### src/rtl/keypad_pkg.sv
// rtl/keypad_pkg.sv - shared types, key-code table and row-drive constants for keypad_scanner
package keypad_pkg;

  typedef enum logic [1:0] {
    SCAN         = 2'd0,
    DEBOUNCE     = 2'd1,
    LATCH        = 2'd2,
    WAIT_RELEASE = 2'd3
  } state_t;

  localparam int STATUS_VALID_BIT = 0;
  localparam int STATUS_OVR_BIT   = 1;

  localparam logic [3:0] COL_IDLE = 4'hF;

  // Active-low one-hot row drive, indexed by row number.
  localparam logic [3:0][3:0] ROW_DRIVE = {4'b0111, 4'b1011, 4'b1101, 4'b1110};

  // Indexed by {row, col}; entry 0 is row0/col0.
  localparam logic [15:0][3:0] KEY_TABLE = {
    4'hD, 4'hF, 4'h0, 4'hE,
    4'hC, 4'h9, 4'h8, 4'h7,
    4'hB, 4'h6, 4'h5, 4'h4,
    4'hA, 4'h3, 4'h2, 4'h1
  };

  // Lowest-index low column wins when several are pressed.
  function automatic logic [1:0] lowest_col(input logic [3:0] pattern);
    logic [1:0] col;
    col = 2'd0;
    if (!pattern[0])      col = 2'd0;
    else if (!pattern[1]) col = 2'd1;
    else if (!pattern[2]) col = 2'd2;
    else if (!pattern[3]) col = 2'd3;
    return col;
  endfunction

endpackage

### src/rtl/keypad_debouncer.sv
// rtl/keypad_debouncer.sv - asserts done when sample has equalled target for N consecutive enabled cycles
module keypad_debouncer #(
  parameter int N = 50000
) (
  input  logic       clk,
  input  logic       rst,
  input  logic       enable,
  input  logic [3:0] sample,
  input  logic [3:0] target,
  output logic       match,
  output logic       done
);

  localparam int W = (N > 1) ? $clog2(N) : 1;

  logic [W-1:0] cnt;

  always_comb begin
    match = (sample == target);
    done  = enable && match && (cnt == W'(N - 1));
  end

  // Counter restarts whenever idle, on any mismatch, or once done is consumed.
  always_ff @(posedge clk or posedge rst) begin
    if (rst) begin
      cnt <= '0;
    end else if (!enable || !match || done) begin
      cnt <= '0;
    end else begin
      cnt <= cnt + 1'b1;
    end
  end

endmodule

### src/rtl/keypad_scanner.sv
// rtl/keypad_scanner.sv - 4x4 keypad scan, debounce and encode with CPU status/data readout
// Optional overrun status bit enabled by defining KEYPAD_OVERRUN_EN.
module keypad_scanner
  import keypad_pkg::*;
#(
  parameter int SCAN_DIV     = 1000,
  parameter int DEBOUNCE_CNT = 50000
) (
  input  logic       clk,
  input  logic       rst,
  output logic [3:0] rowwrite,
  input  logic [3:0] colread,
  input  logic       ack,
  input  logic       statusordata,
  output logic [3:0] keyout
);

  localparam int SW = $clog2(SCAN_DIV);
  localparam logic [SW-1:0] SCAN_LAST = SW'(SCAN_DIV - 1);

  logic [3:0]    col_meta;
  logic [3:0]    col_s;
  state_t        state;
  state_t        state_n;
  logic [1:0]    row_idx;
  logic [1:0]    row_n;
  logic [SW-1:0] scan_cnt;
  logic [SW-1:0] scan_n;
  logic [3:0]    cap;
  logic [3:0]    cap_n;
  logic          db_en;
  logic [3:0]    db_target;
  logic          db_match;
  logic          db_done;
  logic          store;
  logic [3:0]    key_code;
  logic          valid;
  logic          ovr;
  logic [3:0]    status;

  always_ff @(posedge clk or posedge rst) begin
    if (rst) begin
      col_meta <= COL_IDLE;
      col_s    <= COL_IDLE;
    end else begin
      col_meta <= colread;
      col_s    <= col_meta;
    end
  end

  keypad_debouncer #(.N(DEBOUNCE_CNT)) u_debouncer (
    .clk    (clk),
    .rst    (rst),
    .enable (db_en),
    .sample (col_s),
    .target (db_target),
    .match  (db_match),
    .done   (db_done)
  );

  always_comb begin
    state_n   = state;
    row_n     = row_idx;
    scan_n    = scan_cnt;
    cap_n     = cap;
    db_en     = 1'b0;
    db_target = COL_IDLE;
    store     = 1'b0;
    case (state)
      SCAN: begin
        if (scan_cnt == SCAN_LAST) begin
          scan_n = '0;
          if (col_s != COL_IDLE) begin
            cap_n   = col_s;
            state_n = DEBOUNCE;
          end else begin
            row_n = row_idx + 2'd1;
          end
        end else begin
          scan_n = scan_cnt + 1'b1;
        end
      end
      DEBOUNCE: begin
        db_en     = 1'b1;
        db_target = cap;
        if (!db_match) begin
          state_n = SCAN;
          row_n   = row_idx + 2'd1;
        end else if (db_done) begin
          state_n = LATCH;
        end
      end
      LATCH: begin
        store   = !valid || ack;
        state_n = WAIT_RELEASE;
      end
      WAIT_RELEASE: begin
        db_en     = 1'b1;
        db_target = COL_IDLE;
        if (db_done) begin
          state_n = SCAN;
          row_n   = row_idx + 2'd1;
        end
      end
      default: state_n = SCAN;
    endcase
  end

  always_ff @(posedge clk or posedge rst) begin
    if (rst) begin
      state    <= SCAN;
      row_idx  <= 2'd0;
      scan_cnt <= '0;
      cap      <= COL_IDLE;
    end else begin
      state    <= state_n;
      row_idx  <= row_n;
      scan_cnt <= scan_n;
      cap      <= cap_n;
    end
  end

  // A store in the same cycle as ack wins, so valid stays set.
  always_ff @(posedge clk or posedge rst) begin
    if (rst) begin
      key_code <= 4'h0;
      valid    <= 1'b0;
    end else if (store) begin
      key_code <= KEY_TABLE[{row_idx, lowest_col(cap)}];
      valid    <= 1'b1;
    end else if (ack) begin
      valid <= 1'b0;
    end
  end

`ifdef KEYPAD_OVERRUN_EN
  logic drop;
  assign drop = (state == LATCH) && valid && !ack;

  always_ff @(posedge clk or posedge rst) begin
    if (rst) begin
      ovr <= 1'b0;
    end else if (drop) begin
      ovr <= 1'b1;
    end else if (ack) begin
      ovr <= 1'b0;
    end
  end
`else
  assign ovr = 1'b0;
`endif

  assign rowwrite = ROW_DRIVE[row_idx];

  always_comb begin
    status                   = 4'h0;
    status[STATUS_VALID_BIT] = valid;
    status[STATUS_OVR_BIT]   = ovr;
    keyout = statusordata ? key_code : status;
  end

endmodule

### config.mk
export PLATFORM = ihp-sg13g2
export DESIGN_NAME = keypad_scanner
export DESIGN_NICKNAME = d
export VERILOG_FILES = /design/src/rtl/keypad_pkg.sv /design/src/rtl/keypad_debouncer.sv /design/src/rtl/keypad_scanner.sv
export SDC_FILE = /design/constraint.sdc
export NUM_CORES = 1
export LEC_CHECK = 0
export ABC_AREA = 1
export CAP_MARGIN = 30
export CORE_ASPECT_RATIO = 0.6
export CORE_MARGIN = 20
export CORE_UTILIZATION = 50
export CTS_CLUSTER_DIAMETER = 30
export DETAILED_ROUTE_END_ITERATION = 8
export DONT_BUFFER_PORTS = 1
export PLACE_DENSITY = 0.68
export SLEW_MARGIN = 20
export SYNTH_ARGS = -nofsm -noshare
export SYNTH_HDL_FRONTEND = slang
export SYNTH_SLANG_ARGS = --single-unit
### constraint.sdc
create_clock -name clk -period 1.7 [get_ports clk]
set_input_delay 0.085 -clock clk [delete_from_list [all_inputs] [get_ports clk]]
set_output_delay 0.085 -clock clk [all_outputs]
set_load 0.03 [all_outputs]
==> results.tsv, run 1 <==
stage	metric	value	unit
status	outcome	finished, final reports clean	
sta	grt_setup_unrepaired	false	
pwr	ir_worst_vdd	7.58	mV
floorplanning	num_io_pins	16	
clock_network	htreeDepth	3	
sta	hold_violations	0	
placement	numPortBuffers	0	
floorplanning	die_h	110	um
clock_network	clk_path_buf_depth	2	
grt	grt_overflow_total	0	
route	drc	0	
sta	maxSlewHeadroom	0.861	
floorplanning	rows	17	
clock_network	cts_tree	built	
layout	multi_input_area	1470	um2
pwr	p_per_area	447	nW/um2
route	dr.first_iter.drc_count	87	
layout	syn2layout_area_growth	7.29	%
critical_path	rrSetupSlack	210	ps
route	vias_per_cell	5.74	
layout	stdcell_area	4350	um2
clock_network	clk_pin_slew	50	ps
layout	nets	298	
clock_network	cts-root-buf	buf_4	
synthesis	seq_area_frac_synth	0.568	
floorplanning	initial_utilization	0.546	
sta	slew_violations	0	
floorplanning	die_w	156	um
clock_network	clock_sinks	47	
placement	post_dp_cell_area	4130	um2
placement	gp_congestion	0.480	
synthesis	synth_cell_types	25	
route	wl_per_cell	19.8	um
grt	grt_pass1_wl	9.77	mm
grt	use_metal2	0.100	
critical_path	cp_data_required_time	1800	ps
placement	hpwlAfterDp	4.42	mm
grt	gr-usage-metal3	0.101	
sta	drv_fanout	0	
critical_path	crit_path_start	state[0]	
grt	metal4_usage	0	
grt	grt.total_usage	0.0505	
layout	n_fill_cell	389	
floorplanning	n_tap_cell	0	
pwr	p_leak	211	nW
layout	layout-drive-gt1-share	0.0657	
worst_hold_path	min_path_type	in -> async	
sta	worst_pin_slew	347	ps
critical_path	startpoint_type	flip-flop	
synthesis	netlist_area	4060	um2
synthesis	synth-seq-cells	47	
critical_path	critical_path_arrival	1590	ps
layout	num_antenna_cells	0	
route	num_vias	1660	
sta	fin_crit_sh	0.879	
sta	max_freq	0.669	GHz
critical_path	timing.rr.end	u_debouncer.cnt[7]	
synthesis	syn_nets	272	
route	drtPass1Iterations	4	
synthesis	avgSynthCellArea	15.4	um2
route	routed_wirelength	5.74	mm
sta	setup_viol	0	
clock_network	clk_latency	230	ps
sta	skew	5.04	ps
layout	final_util	0.586	
sta	setup-tns-final	0	ps
critical_path	r2r_start	state[0]	
critical_path	worstSetupPathType	reg -> reg	
critical_path	end_kind	flip-flop	
critical_path	r2r_cells	11	
floorplanning	die-area	17200	um2
sta	whs	69.2	ps
sta	fin_crit	1490	ps
grt	busiest_layer	Metal3	
pwr	finalPower	0.00195	W
critical_path	path_max_fanout	8	
clock_network	cts_setup_buffers	0	
grt	grt_pass1_vias	1810	
clock_network	numCtsBuffers	9	
route	postRouteAntennaNets	0	
synthesis	ys_warn_count	1	
grt	antenna_found_initial	0	
synthesis	syn-instance-count	264	
floorplanning	design.core.area	7430	um2
job	maxCapViolations	0	
grt	grt_max_degree	9	
synthesis	ys.flop_type	dfrbpq_1	
layout	seqCellArea	2300	um2
[what timing repair did]
action                                  4_1_cts  5_1_grt
endpoints found under the setup margin        0        8
hold buffers                                  5        0
endpoints found under the hold margin         5        0
gates resized for setup                       0        2
[layer usage]
| layer | up-vias | wire, um |
|---|---|---|
| Metal5 | - | 0 |
| Metal4 | 0 | 24 |
| Metal3 | 5 | 3200 |
| Metal2 | 735 | 2510 |
| Metal1 | 920 | - |
[layout make-up]
type | instances | area share
timing repair buffer | 16 | 0.0375
inverter | 52 | 0.0654
sequential | 47 | 0.529
clock buffer | 9 | 0.0300
multi-input combinational | 164 | 0.337
clock inverter | 1 | 0.00125
[cell usage after synthesis, types with 2 or more instances]
cell type / n / area share
nor2b_1: 5 / 0.011
nand2_1: 45 / 0.081
a21oi_1: 10 / 0.022
nor3_2: 3 / 0.012
dfrbpq_1: 47 / 0.57
nor2_1: 31 / 0.055
o21ai_1: 21 / 0.047
inv_1: 52 / 0.070
xnor2_1: 7 / 0.025
nor3_1: 13 / 0.029
nand3_1: 10 / 0.022
nand2_2: 2 / 0.0054
nand4_1: 5 / 0.013
and2_1: 2 / 0.0045
[critical path, cell delays in order, from the launching register on]
cell and delay (ps):
dfrbpq_1 220, inv_1 60, nor2_1 130, nand2_1 100, xnor2_1 100, nor2_1 70, and2_1 110, nand2_1 110
nor2_2 100, inv_2 90, buf_1 150, nor3_1 120
[state kept, by name, summed over array words and instances, names as in the netlist]
register / cells
col_s: 4
u_debouncer.cnt: 16
valid: 1
scan_cnt: 10
cap: 4
state: 2
col_meta: 4
key_code: 4
row_idx: 2
[through the flow]
stage	cells	worst slack, ps
5_1_grt	289	6.95
4_1_cts	289	101
3_5_place_dp	274	115
6_report	289	206
2_1_floorplan	264	398
3_3_place_gp	274	139
[cell usage in the layout (no fill, tap or decap), types with 2 or more instances in the layout]
cell type,count
inv_1,52
dfrbpq_1,47
nand2_1,45
nor2_1,30
o21ai_1,21
nor3_1,13
nand3_1,10
a21oi_1,10
buf_1,10
buf_4,9
xnor2_1,7
nand4_1,5
nor2b_1,5
dlygate4sd3_1,5
nor3_2,3
and2_1,2
nand2_2,2
[cells by family (layout without fill, tap and decap cells)]
kind of cell,Yosys count,count (layout),share of synthesized area
AO/OA/AOI/OAI,34,34,0.0787
multiplexers,1,1,0.00447
buffers and inverters,53,78,0.0720
flip-flops,47,47,0.568
XOR/XNOR,8,8,0.0286
AND/OR/NAND/NOR,121,121,0.249
[where the power goes]
group | total [W] | switching, W | internal (W)
clock network | 0.000429 | 0.000233 | 0.000196
registers | 0.00148 | 0.00000235 | 0.00148
logic | 0.0000334 | 0.0000208 | 0.0000126
[worst max path at each step]
stage | endpoint | slack [ps]
after floorplan | u_debouncer.cnt[15] | 400
after global placement | u_debouncer.cnt[1] | 140
after detailed placement | u_debouncer.cnt[2] | 120
after CTS | u_debouncer.cnt[2] | 100
after global routing | u_debouncer.cnt[2] | 7
final | u_debouncer.cnt[7] | 210
No activity file was read; power rests on OpenSTA's default activity.
==> run 2, diff against run 1 <==
--- a/config.mk
+++ b/config.mk
@@ -13,6 +13,7 @@
 export CTS_CLUSTER_DIAMETER = 30
 export DETAILED_ROUTE_END_ITERATION = 8
 export DONT_BUFFER_PORTS = 1
+export GPL_TIMING_DRIVEN = 0
 export PLACE_DENSITY = 0.68
 export SLEW_MARGIN = 20
 export SYNTH_ARGS = -nofsm -noshare
==> run 2 against run 1 <==
Effect of this change:
- via count up 0.96%
- count of clock-buffer cells in the layout stayed put
- critical path depth down 2
- die area stayed put
- largest power group unchanged
- hold slack improved by 94 ps
- maximum frequency shrank 4.8%
- routed wire length grew 4.7%
- register-to-register slack lost 70 ps
- global-route usage grew 0.17 points
==> results.tsv, run 2 (same netlist as run 1, synthesis figures left out) <==
stage	metric	value	unit	change
status	outcome	finished, final reports clean		unchanged
clock_network	clk_latency	240	ps	was 230 ps
layout	seqCellArea	2300	um2	about the same
sta	skew	7.62	ps	was 5.04 ps
clock_network	clk_path_buf_depth	2		unchanged
clock_network	clk_pin_slew	50	ps	about the same
route	vias_per_cell	5.80		was 5.74
layout	mostFrequentLayoutCells	inv_1 (52), dfrbpq_1 (46), nand2_1 (44)		was inv_1 (52), dfrbpq_1 (47), nand2_1 (45)
layout	layout.cells.non_filler	289		unchanged
layout	layout-drive-gt1-share	0.0796		was 0.0657
pwr	switchingPower	0.000252	W	was 0.000256 W
grt	grt_overflow_total	0		unchanged
floorplanning	initial_utilization	0.546		unchanged
pwr	finalPower	0.00194	W	was 0.00195 W
critical_path	critical_path_arrival	1690	ps	was 1590 ps
grt	grt_pass1_vias	1787		was 1,810
worst_hold_path	min_path_type	in -> reg		was in -> async
floorplanning	die-area	17200	um2	unchanged
pwr	internal_power	0.00169	W	about the same
clock_network	clock_sinks	47		unchanged
sta	setup_viol	0		unchanged
route	dr.first_iter.drc_count	97		was 87
route	routed_wirelength	6.00	mm	was 5.74 mm
critical_path	path_max_fanout	4		was 8
route	drc	0		unchanged
placement	dp_cells	274		unchanged
pwr	power_frac_comb	0.017		about the same
floorplanning	n_tap_cell	0		unchanged
pwr	ir_worst_vdd	5.65	mV	was 7.58 mV
floorplanning	num_io_pins	16		unchanged
sta	slew_violations	0		unchanged
floorplanning	design.core.area	7430	um2	unchanged
floorplanning	rows	17		unchanged
route	postRouteAntennaNets	0		unchanged
grt	grt_max_degree	9		unchanged
clock_network	numCtsBuffers	9		unchanged
layout	syn2layout_area_growth	7.56	%	was 7.29%
sta	hold_violations	0		unchanged
placement	gp_congestion	0.479		was 0.480
placement	place_ws	-50.2	ps	was 115 ps
job	maxCapViolations	0		unchanged
clock_network	htreeDepth	3		unchanged
route	drtPass1Iterations	4		unchanged
layout	nets	298		unchanged
layout	largest_reg_flops	16		unchanged
pwr	clkPwrFrac	0.219		was 0.220
layout	multi_input_area	1470	um2	about the same
route	wl_per_cell	20.8	um	was 19.8 um
sta	worst_pin_slew	347	ps	about the same
sta	setup-tns-final	0	ps	unchanged
floorplanning	die_w	156	um	unchanged
clock_network	cts_tree	built		unchanged
sta	setup_slack	131	ps	was 206 ps
layout	reg.largest.list	u_debouncer.cnt x16, scan_cnt x10		unchanged
sta	fin_crit_sh	0.923		was 0.879
route	num_vias	1676		was 1,660
pwr	seq_power_share	0.764		was 0.762
grt	grt.total_usage	0.0522		was 0.0505
layout	n_fill_cell	404		was 389
critical_path	worstSetupPathType	reg -> reg		unchanged
critical_path	end_kind	flip-flop		unchanged
clock_network	cts_setup_buffers	0		unchanged
pwr	swShare	0.130		was 0.131
layout	num_antenna_cells	0		unchanged
placement	numPortBuffers	0		unchanged
critical_path	cp_data_required_time	1820	ps	was 1800 ps
pwr	p_leak	208	nW	was 211 nW
sta	maxSlewHeadroom	0.862		was 0.861
sta	grt_setup_unrepaired	false		unchanged
floorplanning	die_h	110	um	unchanged
sta	fin_crit	1570	ps	was 1490 ps
layout	largest_register	u_debouncer.cnt		unchanged
critical_path	startpoint_type	flip-flop		unchanged
sta	drv_fanout	0		unchanged
clock_network	cts-root-buf	buf_4		unchanged
grt	grt_pass1_wl	10.1	mm	was 9.77 mm
grt	antenna_found_initial	0		unchanged
layout	final_common_cell	inv_1		unchanged
sta	max_freq	0.637	GHz	was 0.669 GHz
placement	hpwlAfterDp	4.67	mm	was 4.42 mm
layout	final_util	0.587		was 0.586
pwr	p_per_area	445	nW/um2	was 447 nW/um2
[run 2: per-layer routing]
metal | vias up | GRT usage | routed length (um)
Metal1 | 924 | - | -
Metal2 | 734 | 0.113 | 2820
Metal3 | 18 | 0.0974 | 3140
Metal4 | 0 | 0 | 50
Metal5 | - | 0 | 0
[run 2: worst max-delay path: stages (launching register included)]
cell and delay, ps:
dfrbpq_1 210, nand2_2 80, nor3_2 130, nand4_1 250, nor3_2 190, nand4_1 220
nor3_2 180, nand2_2 90, nand2b_2 40, nor2b_2 90
[run 2: through the flow]
step	hold slack, ps	instance area, um2
final	163	4360
after global routing	176	4360
after CTS	152	4350
after detailed placement	137	4130
after global placement	136	4060
after floorplan	136	4060
[run 2: final cells by class]
type | count | share of cell area
clock buffers | 9 | 0.0299
inverters | 52 | 0.0653
flip-flops and latches | 47 | 0.528
clock inverters | 1 | 0.00125
plain buffers | 1 | 0.00208
multi-input cells | 164 | 0.338
repair buffers | 15 | 0.0358
[run 2: repair_timing]
action	in CTS	in global routing
gates cloned	0	0
hold buffers	5	0
setup endpoints to repair	8	8
pin swaps	0	0
resized for setup	2	4
hold endpoints to repair	5	0
[run 2: power groups by stage]
stage | Sequential [W] | Clock (W) | Combinational (W)
6_report | 0.00148 | 0.000425 | 0.0000339
5_1_grt | 0.00148 | 0.000478 | 0.0000377
4_1_cts | 0.00148 | 0.000435 | 0.0000345
3_5_place_dp | 0.00150 | 0 | 0.0000272
3_3_place_gp | 0.00150 | 0 | 0.0000223
2_1_floorplan | 0.00150 | 0 | 0.0000175
[run 2: path summary, 6_finish.rpt]
check	depth (start not counted)	start	slack [ps]	to
max	9	u_debouncer.cnt[0]	130	u_debouncer.cnt[15]
min in group asynchronous	2	rst	190	scan_cnt[7]
max reg2reg	9	u_debouncer.cnt[0]	130	u_debouncer.cnt[15]
max in group asynchronous	3	rst	1190	scan_cnt[5]
min	4	ack	160	key_code[1]
min reg2reg	0	col_meta[2]	200	col_s[2]
